--- config.mk ---
export PLATFORM = asap7
export DESIGN_NAME = halloween_sequencer
export DESIGN_NICKNAME = d
export VERILOG_FILES = /design/src/rtl/halloween_sequencer.sv
export SDC_FILE = /design/constraint.sdc
export NUM_CORES = 1
export LEC_CHECK = 0
export BUFFER_PORTS_ARGS = -buffer_cell BUFx2_ASAP7_75t_R
export CAP_MARGIN = 10
export CORE_MARGIN = 1.2
export CORE_UTILIZATION = 55
export CORNER = TC
export DETAILED_ROUTE_END_ITERATION = 16
export PLACE_DENSITY = 0.86
export SKIP_CTS_REPAIR_TIMING = 1
export SLEW_MARGIN = 20
export SYNTH_ARGS = -nofsm -noshare
export SYNTH_HDL_FRONTEND = slang
export SYNTH_SLANG_ARGS = --single-unit
--- constraint.sdc ---
# times in ps, capacitances in fF
create_clock -name clk -period 403 [get_ports clk]
set_input_delay 20.15 -clock clk [delete_from_list [all_inputs] [get_ports clk]]
set_output_delay 20.15 -clock clk [all_outputs]
set_load 0.5 [all_outputs]
--- src/rtl/halloween_sequencer.sv ---
// halloween_sequencer
//   Opcode sequencer for the Halloween decoration controller. A loadable
//   program of SLOTS 4-bit opcodes is stepped through on a DWELL-cycle timer.
//   Each opcode is decoded into registered actuator outputs on the edge that
//   enters its step.
//
//   Opcodes: 0000 NOP, 0001 RESET (1-cycle step, then slot 0),
//            01xx colour, 10xx sound, 11xx effect; any xx=11 is illegal.
//
//   Build option: define HALLOWEEN_LOOP_EN to loop back to slot 0 after the
//   last slot. Without it the block parks in DONE until on drops.
//
// Parameters
//   SLOTS   program depth (>= 2)
//   DWELL   cycles each non-RESET step is held (>= 1)
// Ports
//   clk          system clock, rising edge
//   rst          asynchronous active-high reset
//   on           run enable (level)
//   load         program write strobe (honoured in IDLE/DONE only)
//   load_addr    slot to write
//   load_data    opcode to write
//   step         current slot index
//   opcode       opcode of current step
//   onehot       one-hot decode of opcode
//   color        00 green, 01 purple, 10 orange
//   color_valid  colour set since reset or last RESET opcode
//   sound_pulse  one-cycle sound trigger
//   sound_id     00 scream, 01 cackle, 10 boo
//   effect       bit0 wave hands, bit1 move jaw, bit2 fog
//   running      FSM in RUN
//   bad_op       sticky illegal-opcode flag
module halloween_sequencer #(
   parameter int SLOTS = 4,
   parameter int DWELL = 4,
   localparam int ADDR_W = $clog2(SLOTS)
) (
   input  logic              clk,
   input  logic              rst,
   input  logic              on,
   input  logic              load,
   input  logic [ADDR_W-1:0] load_addr,
   input  logic [3:0]        load_data,
   output logic [ADDR_W-1:0] step,
   output logic [3:0]        opcode,
   output logic [15:0]       onehot,
   output logic [1:0]        color,
   output logic              color_valid,
   output logic              sound_pulse,
   output logic [1:0]        sound_id,
   output logic [2:0]        effect,
   output logic              running,
   output logic              bad_op
);

   localparam int         CNT_W    = $clog2(DWELL + 1);
   localparam logic [3:0] OP_RESET = 4'b0001;

   typedef enum logic [1:0] {IDLE, RUN, DONE} state_t;

   state_t            state, state_nx;
   logic [CNT_W-1:0]  cnt, cnt_nx;
   logic [3:0]        prog [SLOTS];

   logic [ADDR_W-1:0] step_nx;
   logic [3:0]        opcode_nx;
   logic [15:0]       onehot_nx;
   logic [1:0]        color_nx, sound_id_nx;
   logic              color_valid_nx, sound_pulse_nx, bad_op_nx;
   logic [2:0]        effect_nx;

   logic              prog_we;
   logic              entry;
   logic [ADDR_W-1:0] entry_slot;
   logic [3:0]        entry_op;

   // Program writes are blocked while a sequence is running.
   assign prog_we = load && (state != RUN) && (int'(load_addr) < SLOTS);
   assign running = (state == RUN);

   always_comb begin
      // NOTE: every signal gets a default first so no path leaves it unassigned (no latches).
      state_nx       = state;
      cnt_nx         = cnt;
      step_nx        = step;
      opcode_nx      = opcode;
      onehot_nx      = onehot;
      color_nx       = color;
      color_valid_nx = color_valid;
      sound_pulse_nx = 1'b0;
      sound_id_nx    = sound_id;
      effect_nx      = effect;
      bad_op_nx      = bad_op;
      entry          = 1'b0;
      entry_slot     = '0;
      entry_op       = 4'b0000;

      case (state)
         IDLE: if (on) entry = 1'b1;
         RUN: begin
            if (!on) begin
               state_nx = IDLE;
            end else if (opcode == OP_RESET || cnt == CNT_W'(DWELL - 1)) begin
               if (opcode != OP_RESET && step == ADDR_W'(SLOTS - 1)) begin
`ifdef HALLOWEEN_LOOP_EN
                  entry = 1'b1;
`else
                  state_nx = DONE;
`endif
               end else begin
                  entry      = 1'b1;
                  entry_slot = (opcode == OP_RESET) ? '0 : step + 1'b1;
               end
            end else begin
               cnt_nx = cnt + 1'b1;
            end
         end
         DONE: if (!on) state_nx = IDLE;
         default: state_nx = IDLE;
      endcase

      if (entry) begin
         // A write landing on the slot being entered is passed straight through.
         entry_op  = (prog_we && load_addr == entry_slot) ? load_data : prog[entry_slot];
         state_nx  = RUN;
         cnt_nx    = '0;
         step_nx   = entry_slot;
         opcode_nx = entry_op;
         onehot_nx = 16'h0001 << entry_op;
         effect_nx = 3'b000;
         if (entry_op[1:0] == 2'b11) begin
            bad_op_nx = 1'b1;              // illegal: flag and behave as NOP
         end else begin
            case (entry_op[3:2])
               2'b00: if (entry_op == OP_RESET) color_valid_nx = 1'b0;
               2'b01: begin
                  color_nx       = entry_op[1:0];
                  color_valid_nx = 1'b1;
               end
               2'b10: begin
                  sound_pulse_nx = 1'b1;
                  sound_id_nx    = entry_op[1:0];
               end
               default: effect_nx = 3'b001 << entry_op[1:0];
            endcase
         end
      end else if (state_nx != RUN) begin
         // Leaving RUN (to IDLE or DONE): actuators off, colour state kept.
         opcode_nx = 4'b0000;
         onehot_nx = 16'h0000;
         effect_nx = 3'b000;
         cnt_nx    = '0;
      end
   end

   always_ff @(posedge clk or posedge rst) begin
      if (rst) begin
         state       <= IDLE;
         cnt         <= '0;
         step        <= '0;
         opcode      <= 4'b0000;
         onehot      <= 16'h0000;
         color       <= 2'b00;
         color_valid <= 1'b0;
         sound_pulse <= 1'b0;
         sound_id    <= 2'b00;
         effect      <= 3'b000;
         bad_op      <= 1'b0;
         // NOTE: the program store is reset so a fresh start always runs NOPs.
         for (int i = 0; i < SLOTS; i++) prog[i] <= 4'b0000;
      end else begin
         // NOTE: sequential state uses non-blocking assignment only.
         state       <= state_nx;
         cnt         <= cnt_nx;
         step        <= step_nx;
         opcode      <= opcode_nx;
         onehot      <= onehot_nx;
         color       <= color_nx;
         color_valid <= color_valid_nx;
         sound_pulse <= sound_pulse_nx;
         sound_id    <= sound_id_nx;
         effect      <= effect_nx;
         bad_op      <= bad_op_nx;
         if (prog_we) prog[load_addr] <= load_data;
      end
   end

endmodule
Yosys cells after proc, flatten, opt, wreduce, memory -nomap -nowiden --
Index checks and enable logic that the tools add are counted.
Storage, ports and cells: flip-flop bits (word level) 53, bits in latches 0, bits in writable memories 0, ROM bits 0, input port bits 10, output and inout port bits 33, word-level logic and storage cells 98, memories 0
Cells by class: add/sub/neg operators 2, $mul 0, div/mod/pow operators 0, order comparisons 3, equality and inequality tests 15, shifts and indexed selects 2, mux-type cells 41, bitwise gates (word level) 3, reductions and logical operators 17
Operators by type and width (count):
- $mux 16 | 2
- $mux 3 | 9
- $mux 4 | 6
- $mux 2 | 10
- $bwmux 16 | 1
- $shl 1x4->16 const A | 1
- $reduce_and 3->1 | 3
- $bmux 4 s2 | 1
- $demux 4 s2 | 1
- $eq 2x2->1 const B | 4
- $eq 4x1->1 const B | 2
- $mux 1 | 8
- $ge 3x3->1 const B | 2
- $not 2->3 | 2
- $pmux 2 s3 | 1
- $reduce_bool 3->1 | 2
- $eq 2x1->1 const B | 2
- $logic_and 1x1->1 | 4
- $logic_not 2->1 | 2
- $ne 2x1->1 const B | 2
- $ne 4x1->1 const B | 1
- $pmux 1 s2 | 2
- $reduce_and 4->1 | 1
- $reduce_bool 2->1 | 2
- other kinds (12) | 12

Longest topological paths before layout --
Gate-level depths: netlist (run 1).
depth in word-level cells 16, mapped depth 9

Worst setup path after synthesis (run 1) --
No wires, ideal clock.
kind register -> register, start point register cnt[2], end point register color[1], setup time 28.5 ps, arrival 328.5 ps, required time 374.5 ps, setup slack 46.0 ps, stages on the path, launching flop included 8, period minus slack after synthesis 357.0 ps, cell sequence DFFASRHQNx1 > INVx1 > OR5x1 > OR4x1 > OA211x2 > OR4x2 > OR3x1 > AOI22x1
Between the ends: longest elaborated chain between the ends 13, elaborated cells between the ends (all ways) 19
RTL lines:
- from (decl) | RTL line 62 | logic [CNT_W-1:0] cnt, cnt_nx;
- from (signal assigned) | RTL line 174 | cnt <= cnt_nx;
- $eq 3x2->1 (*) | RTL line 103 | end else if (opcode == OP_RESET || cnt == CNT_W'(DWELL - 1)) begin
- $logic_or 1x1->1 (*) | RTL line 103
- $mux 2 | RTL line 103
- $mux 2 | RTL line 101 | if (!on) begin
- $mux 2 | RTL line 98 | case (state)
- $not 2->3 (not written as such) | RTL line 124 | entry_op = (prog_we && load_addr == entry_slot) ? load_data : prog[entry_slot];
- $bmux 4 s2 | RTL line 124
- $mux 4 (not written as such) (2 in series) | RTL line 124
- $mux 4 | RTL line 124
- $eq 2x2->1 | RTL line 131 | if (entry_op[1:0] == 2'b11) begin
- $not 1->1 (no line)
- $reduce_and 3->1 (no line)
- to (signal assigned) | RTL line 178 | color <= color_nx;
- to (decl) | RTL line 47 | output logic [1:0] color,
Mark *: on every way between the ends. The rest lies on a longest branch, timed or not. The select of a mux whose other input is x is not followed. A chain may end at the register's enable or synchronous reset.

Final worst setup path (run 1) --
start point register state[1], end point register onehot[6]
Between the ends: longest elaborated chain between the ends 9, elaborated cells between the ends (all ways) 23
RTL lines:
- from (decl) | RTL line 61 | state_t state, state_nx;
- from (signal assigned) | RTL line 173 | state <= state_nx;
- $eq 2x1->1 | RTL line 98
- $mux 2 | RTL line 98
- $not 2->3 (not written as such) | RTL line 124
- $bmux 4 s2 | RTL line 124
- $mux 4 (not written as such) (2 in series) | RTL line 124
- $mux 4 | RTL line 124
- $shl 1x4->16 | RTL line 129 | onehot_nx = 16'h0001 << entry_op;
- $mux 16 | RTL line 122 | if (entry) begin
- to (signal assigned) | RTL line 177 | onehot <= onehot_nx;
- to (decl) | RTL line 46 | output logic [15:0] onehot,
Several ways; a longest one is shown, not always the timed one. The select of a mux whose other input is x is not followed.

==> results of run 1 <==
## metal layers
metal / GRT usage, % / vias up
M5: 2.77 / 0
M3: 15.4 / 204
M6: 0 / 0
M7: 0 / -
M2: 18.0 / 1451
M4: 2.27 / 34
M1: - / 1001
## flip-flops by register name, indices dropped and copies added, names as in the netlist
| register | flops |
|---|---|
| effect | 1 |
| sound_id | 2 |
| bad_op | 1 |
| cnt | 3 |
| step | 2 |
| sound_pulse | 1 |
| onehot | 15 |
| prog | 16 |
| color | 2 |
| color_valid | 1 |
| opcode | 4 |
| state | 2 |
## per-stage QoR
stage | utilization, % | worst slack, ps
floorplan | - | 46.0
global placement | 67.8 | 32.3
detailed placement | 67.8 | 29.6
CTS | 68.9 | 22.5
global route | 70.2 | 9.46
finish | 70.2 | 21.1
## cells by family after synthesis
logic type	count (synthesis)
buffers and inverters	55
other	1
XOR/XNOR	2
flip-flops	50
AO/OA/AOI/OAI	61
AND/OR/NAND/NOR	80
## worst max path at each step
stage	from	to	slack (ps)	cells after the start
detailed placement	state[1]$_DFF_PP0_	onehot[7]$_DFFE_PP0P_	30	7
global placement	state[1]$_DFF_PP0_	onehot[5]$_DFFE_PP0P_	32	7
CTS	state[1]$_DFF_PP0_	onehot[7]$_DFFE_PP0P_	22	7
global route	step[0]$_DFFE_PP0P_	onehot[5]$_DFFE_PP0P_	9	7
finish	state[1]$_DFF_PP0_	onehot[6]$_DFFE_PP0P_	21	7
floorplan	cnt[2]$_DFF_PP0_	color[1]$_DFFE_PP0P_	46	7
## layout by cell type, fill, tap and decap left out, drive strengths merged, types with 10 or more instances in the layout
cell       Yosys  final
BUF           14     63
OA21          19     19
DFFASRHQN     50     50
NAND2         17     17
NOR2          10     10
OR3           13     13
AO32          17     17
INV           41     43
AND2          12     12
TIEHI          1     50
## final cells by class
| class | count | area share, % |
|---|---|---|
| tie | 50 | 4.88 |
| multi-input combinational | 143 | 33.9 |
| clock inverter | 2 | 0.455 |
| inverter | 41 | 4.07 |
| timing repair buffer | 57 | 9.40 |
| sequential | 50 | 42.3 |
| tap | 58 | 3.77 |
| clock buffer | 6 | 1.20 |
## power by group through the flow
| stage | Clock, W | Sequential, W | Combinational [W] |
|---|---|---|---|
| 2_1_floorplan | 0 | 0.000181 | 0.000121 |
| 3_3_place_gp | 0 | 0.000185 | 0.000148 |
| 3_5_place_dp | 0 | 0.000185 | 0.000150 |
| 4_1_cts | 0.0000744 | 0.000180 | 0.000150 |
| 5_1_grt | 0.0000778 | 0.000182 | 0.000161 |
| 6_report | 0.0000735 | 0.000181 | 0.000152 |
## worst max-delay path: stages (launching register included)
cell and delay [ps]:
DFFASRHQNx1 78, NAND2x1 14, OR5x1 63, OR4x1 42, OA211x2 41, OR4x2 62
NOR2x2 28, AO32x2 31
==> summary.md, run 1 <==
| Metric | Value |
|---|---|
| Worst Path Arrival | 422 ps |
| Worst setup SP type | register |
| M3 WL | 363 µm |
| Synth area leader | DFFASRHQNx1 |
| FF-to-FF End | onehot[6]$_DFFE_PP0P_ |
| Overall Power | 0.000406 W |
| IO Pins | 43 |
| Worst rel slew slack | 32.8% |
| Root buffer cell | BUFx2 |
| Synth cell count leaders | DFFASRHQNx1, INVx1, OA21x2 |
| Post-Syn Area | 37.0 µm² |
| Async set-reset flop share out of synthesis | 100% |
| Adder-cell share of the synthesized area | 0% |
| Vias | 2690 |
| Crit-path max FO | 6 |
| Layout cell share with drive strength beyond 1 | 32.4% |
| Post-synth cell types | 33 |
| Routed Antenna Nets | 0 |
| Crit path kind | reg -> reg |
| RePlAce Congestion | 0.600 |
| CTS buffer count | 5 |
| Reg clk slew, reported paths | 48 ps |
| Largest net degree at the start of global routing | 51 |
| Number of buffers added on ports | 42 |
| Slew Limit Fails | 0 |
| Clock sink count | 50 |
| Worst r2r src | state[1]$_DFF_PP0_ |
| Worst slew pin tran | 215 ps |
| Combinational Power Share | 37.4% |
| Routed wl M4 | 77 µm |
| # diodes | 0 |
| Worst reg2reg setup slack | 21 ps |
| Leak | 30.0 nW |
| Area after DPL | 43.3 µm² |
| 1st-iter DRT viols | 90 |
| Largest family of logic cells by synthesized area | simple AND/OR/NAND/NOR gates |
| Final setup vio count | 0 |
| Placeable core area | 63.8 µm² |
| Avg Vias per Cell | 6.61 |
| Min-Delay Endpoint | prog[13]$_DFFE_PP0P_ |
| Worst-Skew Late Latency | 59 ps |
| Total Wirelength | 726 µm |
| Hpwl dp | 532 µm |
| FF+latch area | 19.0 µm² |
| Area grow syn2layout | 21.0% |
| Die H | 10.6 µm |
| Most frequent cell after synthesis | DFFASRHQNx1 |
| Layout Nets | 358 |
| Max Root-Sink Buffers | 2 |
| Number of synthesized register bits | 50 |
| Ys Warns | 1 |
| GRT overflow | 0 |
| Min Hold Slack | 3.68 ps |
| DR top layer | M5 |
| Max-cap viol count | 0 |
| DRT M2 WL | 250 µm |
| Switch share | 37.6% |
| Die X-Extent | 10.6 µm |
| Hold Path Stages | 4 |
| Seq/Total Area, Yosys | 51.2% |
| Compound-Gate Fraction of Synth Area | 19.3% |
| CP endpoint kind | register |
| Status | complete, no violations |
| Tmin final | 382 ps |
| Final instance area | 44.8 µm² |
| Post-Layout Cell Count | 407 |
| Seq pwr share | 44.5% |
| Worst hold path type | in -> reg |
| Setup tns final | 0 ps |
| TritonCTS clock tree | done |
| Clock power share | 18.1% |
| Worst Path Required | 443 ps |
| Int Power | 0.000253 W |
| Top post-synthesis cells by area | DFFASRHQNx1, OA21x2, INVx1 |
| Num rows | 29 |
| Hold wc startpoint | load_data[1] |
| Clk_skew | 6.64 ps |
| Synthesized instance count | 249 |
| Global-route wire length before repair | 1.14 mm |
| PD cells | 9060 nW/µm² |
| Count of final hold-check violations | 0 |
| Fill cells | 351 |
| Max Freq | 2620 MHz |
| Top-area cell type share of the netlist area | 51.2% |
| Die ar. | 113 µm² |
| Starting density of the core | 58.0% |
| XOR/XNOR Fraction of Synth Area | 0.866% |
| Switching power | 0.000153 W |
| Vias in the first global route | 2412 |
| Drt pass-1 iters | 4 |
| Simple-Gate Fraction of Synth Area | 20.9% |
| IR drop worst, VDD | 2600 µV |
| Area of the multi-input gates | 15.2 µm² |
| Period utilization | 94.8% |
| Placed insts | 388 |
| Routed wire per std cell | 1.78 µm |
| RSZ-0062 raised after global routing | no |
| Residual DRC count | 0 |
| Reg2Reg Depth | 7 |
| Tot GR Track Use | 7.85% |
| Mapped Avg Cell Area | 0.149 µm² |
| Synth Flop Type | DFFASRHQNx1 |
| H-tree lvl count | 2 |
Note: power is estimated with default switching activity, not from simulation.
==> inputs of run 2 (changes only) <==
==> constraint.sdc (replaced) <==
# times in ps, capacitances in fF
create_clock -name clk -period 403 [get_ports clk]
set_input_delay 60.45 -clock clk [delete_from_list [all_inputs] [get_ports clk]]
set_output_delay 60.45 -clock clk [all_outputs]
set_load 0.5 [all_outputs]
==> run 2 against run 1 <==
Combinational power is essentially flat. Total power increased by 0.69%. Clock power increased by 6.0%. Setup slack better by 6.7 ps. Clock-buffer cell count rose by 1. Critical endpoint is now onehot[4]$_DFFE_PP0P_. Highest routed layer unchanged.
==> summary.md, run 2 (same netlist as run 1, synthesis figures left out) <==
| Metric | Value |
|---|---|
| Status | complete, no violations |
| Crit path kind | reg -> reg |
| Root buffer cell | BUFx2 |
| Largest delay share family, worst path | simple AND/OR/NAND/NOR gates |
| Worst slew pin tran | 217 ps |
| Layout cell share with drive strength beyond 1 | 30.4% |
| Max-cap viol count | 0 |
| RePlAce Congestion | 0.588 |
| Largest regs | prog: 16 flops, onehot: 15 flops, opcode: 4 flops |
| Tot GR Track Use | 7.51% |
| Largest net degree at the start of global routing | 51 |
| Combinational Power Share | 36.8% |
| Routed wl M4 | 72 µm |
| Final setup vio count | 0 |
| Worst rel slew slack | 32.2% |
| Crit-path max FO | 11 |
| Residual DRC count | 0 |
| 1st-iter DRT viols | 55 |
| Switch share | 36.7% |
| IR drop worst, VDD | 2450 µV |
| CTS buffer count | 5 |
| Vias | 2699 |
| Slowest-stage cell, CP | DFFASRHQNx1 |
| Worst Path Arrival | 418 ps |
| Routed wire per std cell | 1.73 µm |
| Drt pass-1 iters | 4 |
| M3 WL | 337 µm |
| Final instance area | 44.2 µm² |
| Int Power | 0.000259 W |
| RSZ-0062 raised after global routing | no |
| Hold Path Stages | 2 |
| Hpwl dp | 516 µm |
| Die ar. | 113 µm² |
| Fill cells | 344 |
| Max reg flops | 16 |
| Die X-Extent | 10.6 µm |
| CP bufs+invs | 1 |
| Max Root-Sink Buffers | 2 |
| Num rows | 29 |
| Clock power share | 19.1% |
| # diodes | 0 |
| GRT overflow | 0 |
| Switching power | 0.000150 W |
| Min-Delay Endpoint | state[1]$_DFF_PP0_ |
| Placeable core area | 63.8 µm² |
| Area after DPL | 43.4 µm² |
| Worst r2r src | cnt[0]$_DFF_PP0_ |
| Global-route wire length before repair | 1.10 mm |
| Worst hold path type | in -> reg |
| Starting density of the core | 58.0% |
| Tmin final | 375 ps |
| Routed Antenna Nets | 0 |
| Die H | 10.6 µm |
| Layout Nets | 348 |
| Vias in the first global route | 2382 |
| H-tree lvl count | 2 |
| Total Wirelength | 687 µm |
| FF+latch area | 19.0 µm² |
| Worst setup SP type | register |
| FF-to-FF End | onehot[4]$_DFFE_PP0P_ |
| Slowest stage delay, CP | 81 ps |
| Area of the multi-input gates | 15.2 µm² |
| Leak | 29.6 nW |
| IO Pins | 43 |
| Count of final hold-check violations | 0 |
| Pre-CTS worst setup slack | 25.2 ps |
| Period utilization | 93.1% |
| PD cells | 9250 nW/µm² |
| Worst reg2reg setup slack | 28 ps |
| CP endpoint kind | register |
| Slew Limit Fails | 0 |
| Final setup margin | 27.8 ps |
| DRT M2 WL | 248 µm |
| Clk_skew | 7.08 ps |
| Setup tns final | 0 ps |
| TritonCTS clock tree | done |
| Clock sink count | 50 |
| Max Freq | 2670 MHz |
| Area grow syn2layout | 19.2% |
| Reg clk slew, reported paths | 45 ps |
| Largest Register | prog |
| Most frequent cells in the layout | DFFASRHQNx1, TIEHIx1, BUFx2, INVx1, OA21x2 |
| Worst-Skew Late Latency | 59 ps |
| Seq pwr share | 44.1% |
| Number of buffers added on ports | 42 |
| Avg Vias per Cell | 6.80 |
| Reg2Reg Depth | 6 |
| Worst Path Required | 445 ps |
| CP cell instances | NOR2x1 > AND4x1 > AND3x1 > AOI211x1 > INVx1 > AO32x2 |
| Hold wc startpoint | on |
[run 2: metrics by stage]
step | utilization, % | total power [W] | hold WS, ps | instances
CTS | 69.2 | 0.000408 | 15.9 | 397
global route | 69.2 | 0.000423 | 13.2 | 397
detailed placement | 67.9 | 0.000334 | 55.8 | 389
global placement | 67.9 | 0.000332 | 55.3 | 389
finish | 69.2 | 0.000409 | 15.5 | 397
floorplan | - | 0.000302 | 53.8 | 298
[run 2: worst reg2reg max path, stage delays in order, from the launching register on]
cell and delay, ps:
DFFASRHQNx1 81, NOR2x1 33, AND4x1 53, AND3x1 48, AOI211x1 46, INVx1 58
AO32x2 43
[run 2: layout make-up]
cell class / count / area share, %
Inverter: 41 / 4.13
Clock inverter: 1 / 0.231
Tie cell: 50 / 4.95
Clock buffer: 7 / 1.62
Multi-Input combinational cell: 143 / 34.4
Timing Repair Buffer: 47 / 7.92
Tap cell: 58 / 3.83
Sequential cell: 50 / 42.9
[run 2: layer usage]
metal  global-route usage, %  share of wire [%]
M7                         0                  0
M6                         0                  0
M5                      2.36                4.2
M4                      2.17                 10
M3                      14.7                 49
M2                      17.5                 36
[run 2: how the worst max path moves through the flow]
stage | startpoint | endpoint | slack (ps) | cells past startpoint
2_1_floorplan | cnt[2]$_DFF_PP0_ | color[1]$_DFFE_PP0P_ | 46 | 7
3_3_place_gp | on | onehot[7]$_DFFE_PP0P_ | 28 | 8
3_5_place_dp | on | onehot[4]$_DFFE_PP0P_ | 25 | 8
4_1_cts | state[1]$_DFF_PP0_ | onehot[4]$_DFFE_PP0P_ | 29 | 7
5_1_grt | cnt[0]$_DFF_PP0_ | onehot[4]$_DFFE_PP0P_ | 14 | 6
6_report | cnt[0]$_DFF_PP0_ | onehot[4]$_DFFE_PP0P_ | 28 | 6
[run 2: power groups by stage]
stage	registers, W	clock network, W	logic (W)
global route	0.000182	0.0000818	0.000158
detailed placement	0.000185	0	0.000149
finish	0.000180	0.0000779	0.000150
global placement	0.000185	0	0.000147
CTS	0.000180	0.0000779	0.000150
floorplan	0.000181	0	0.000121
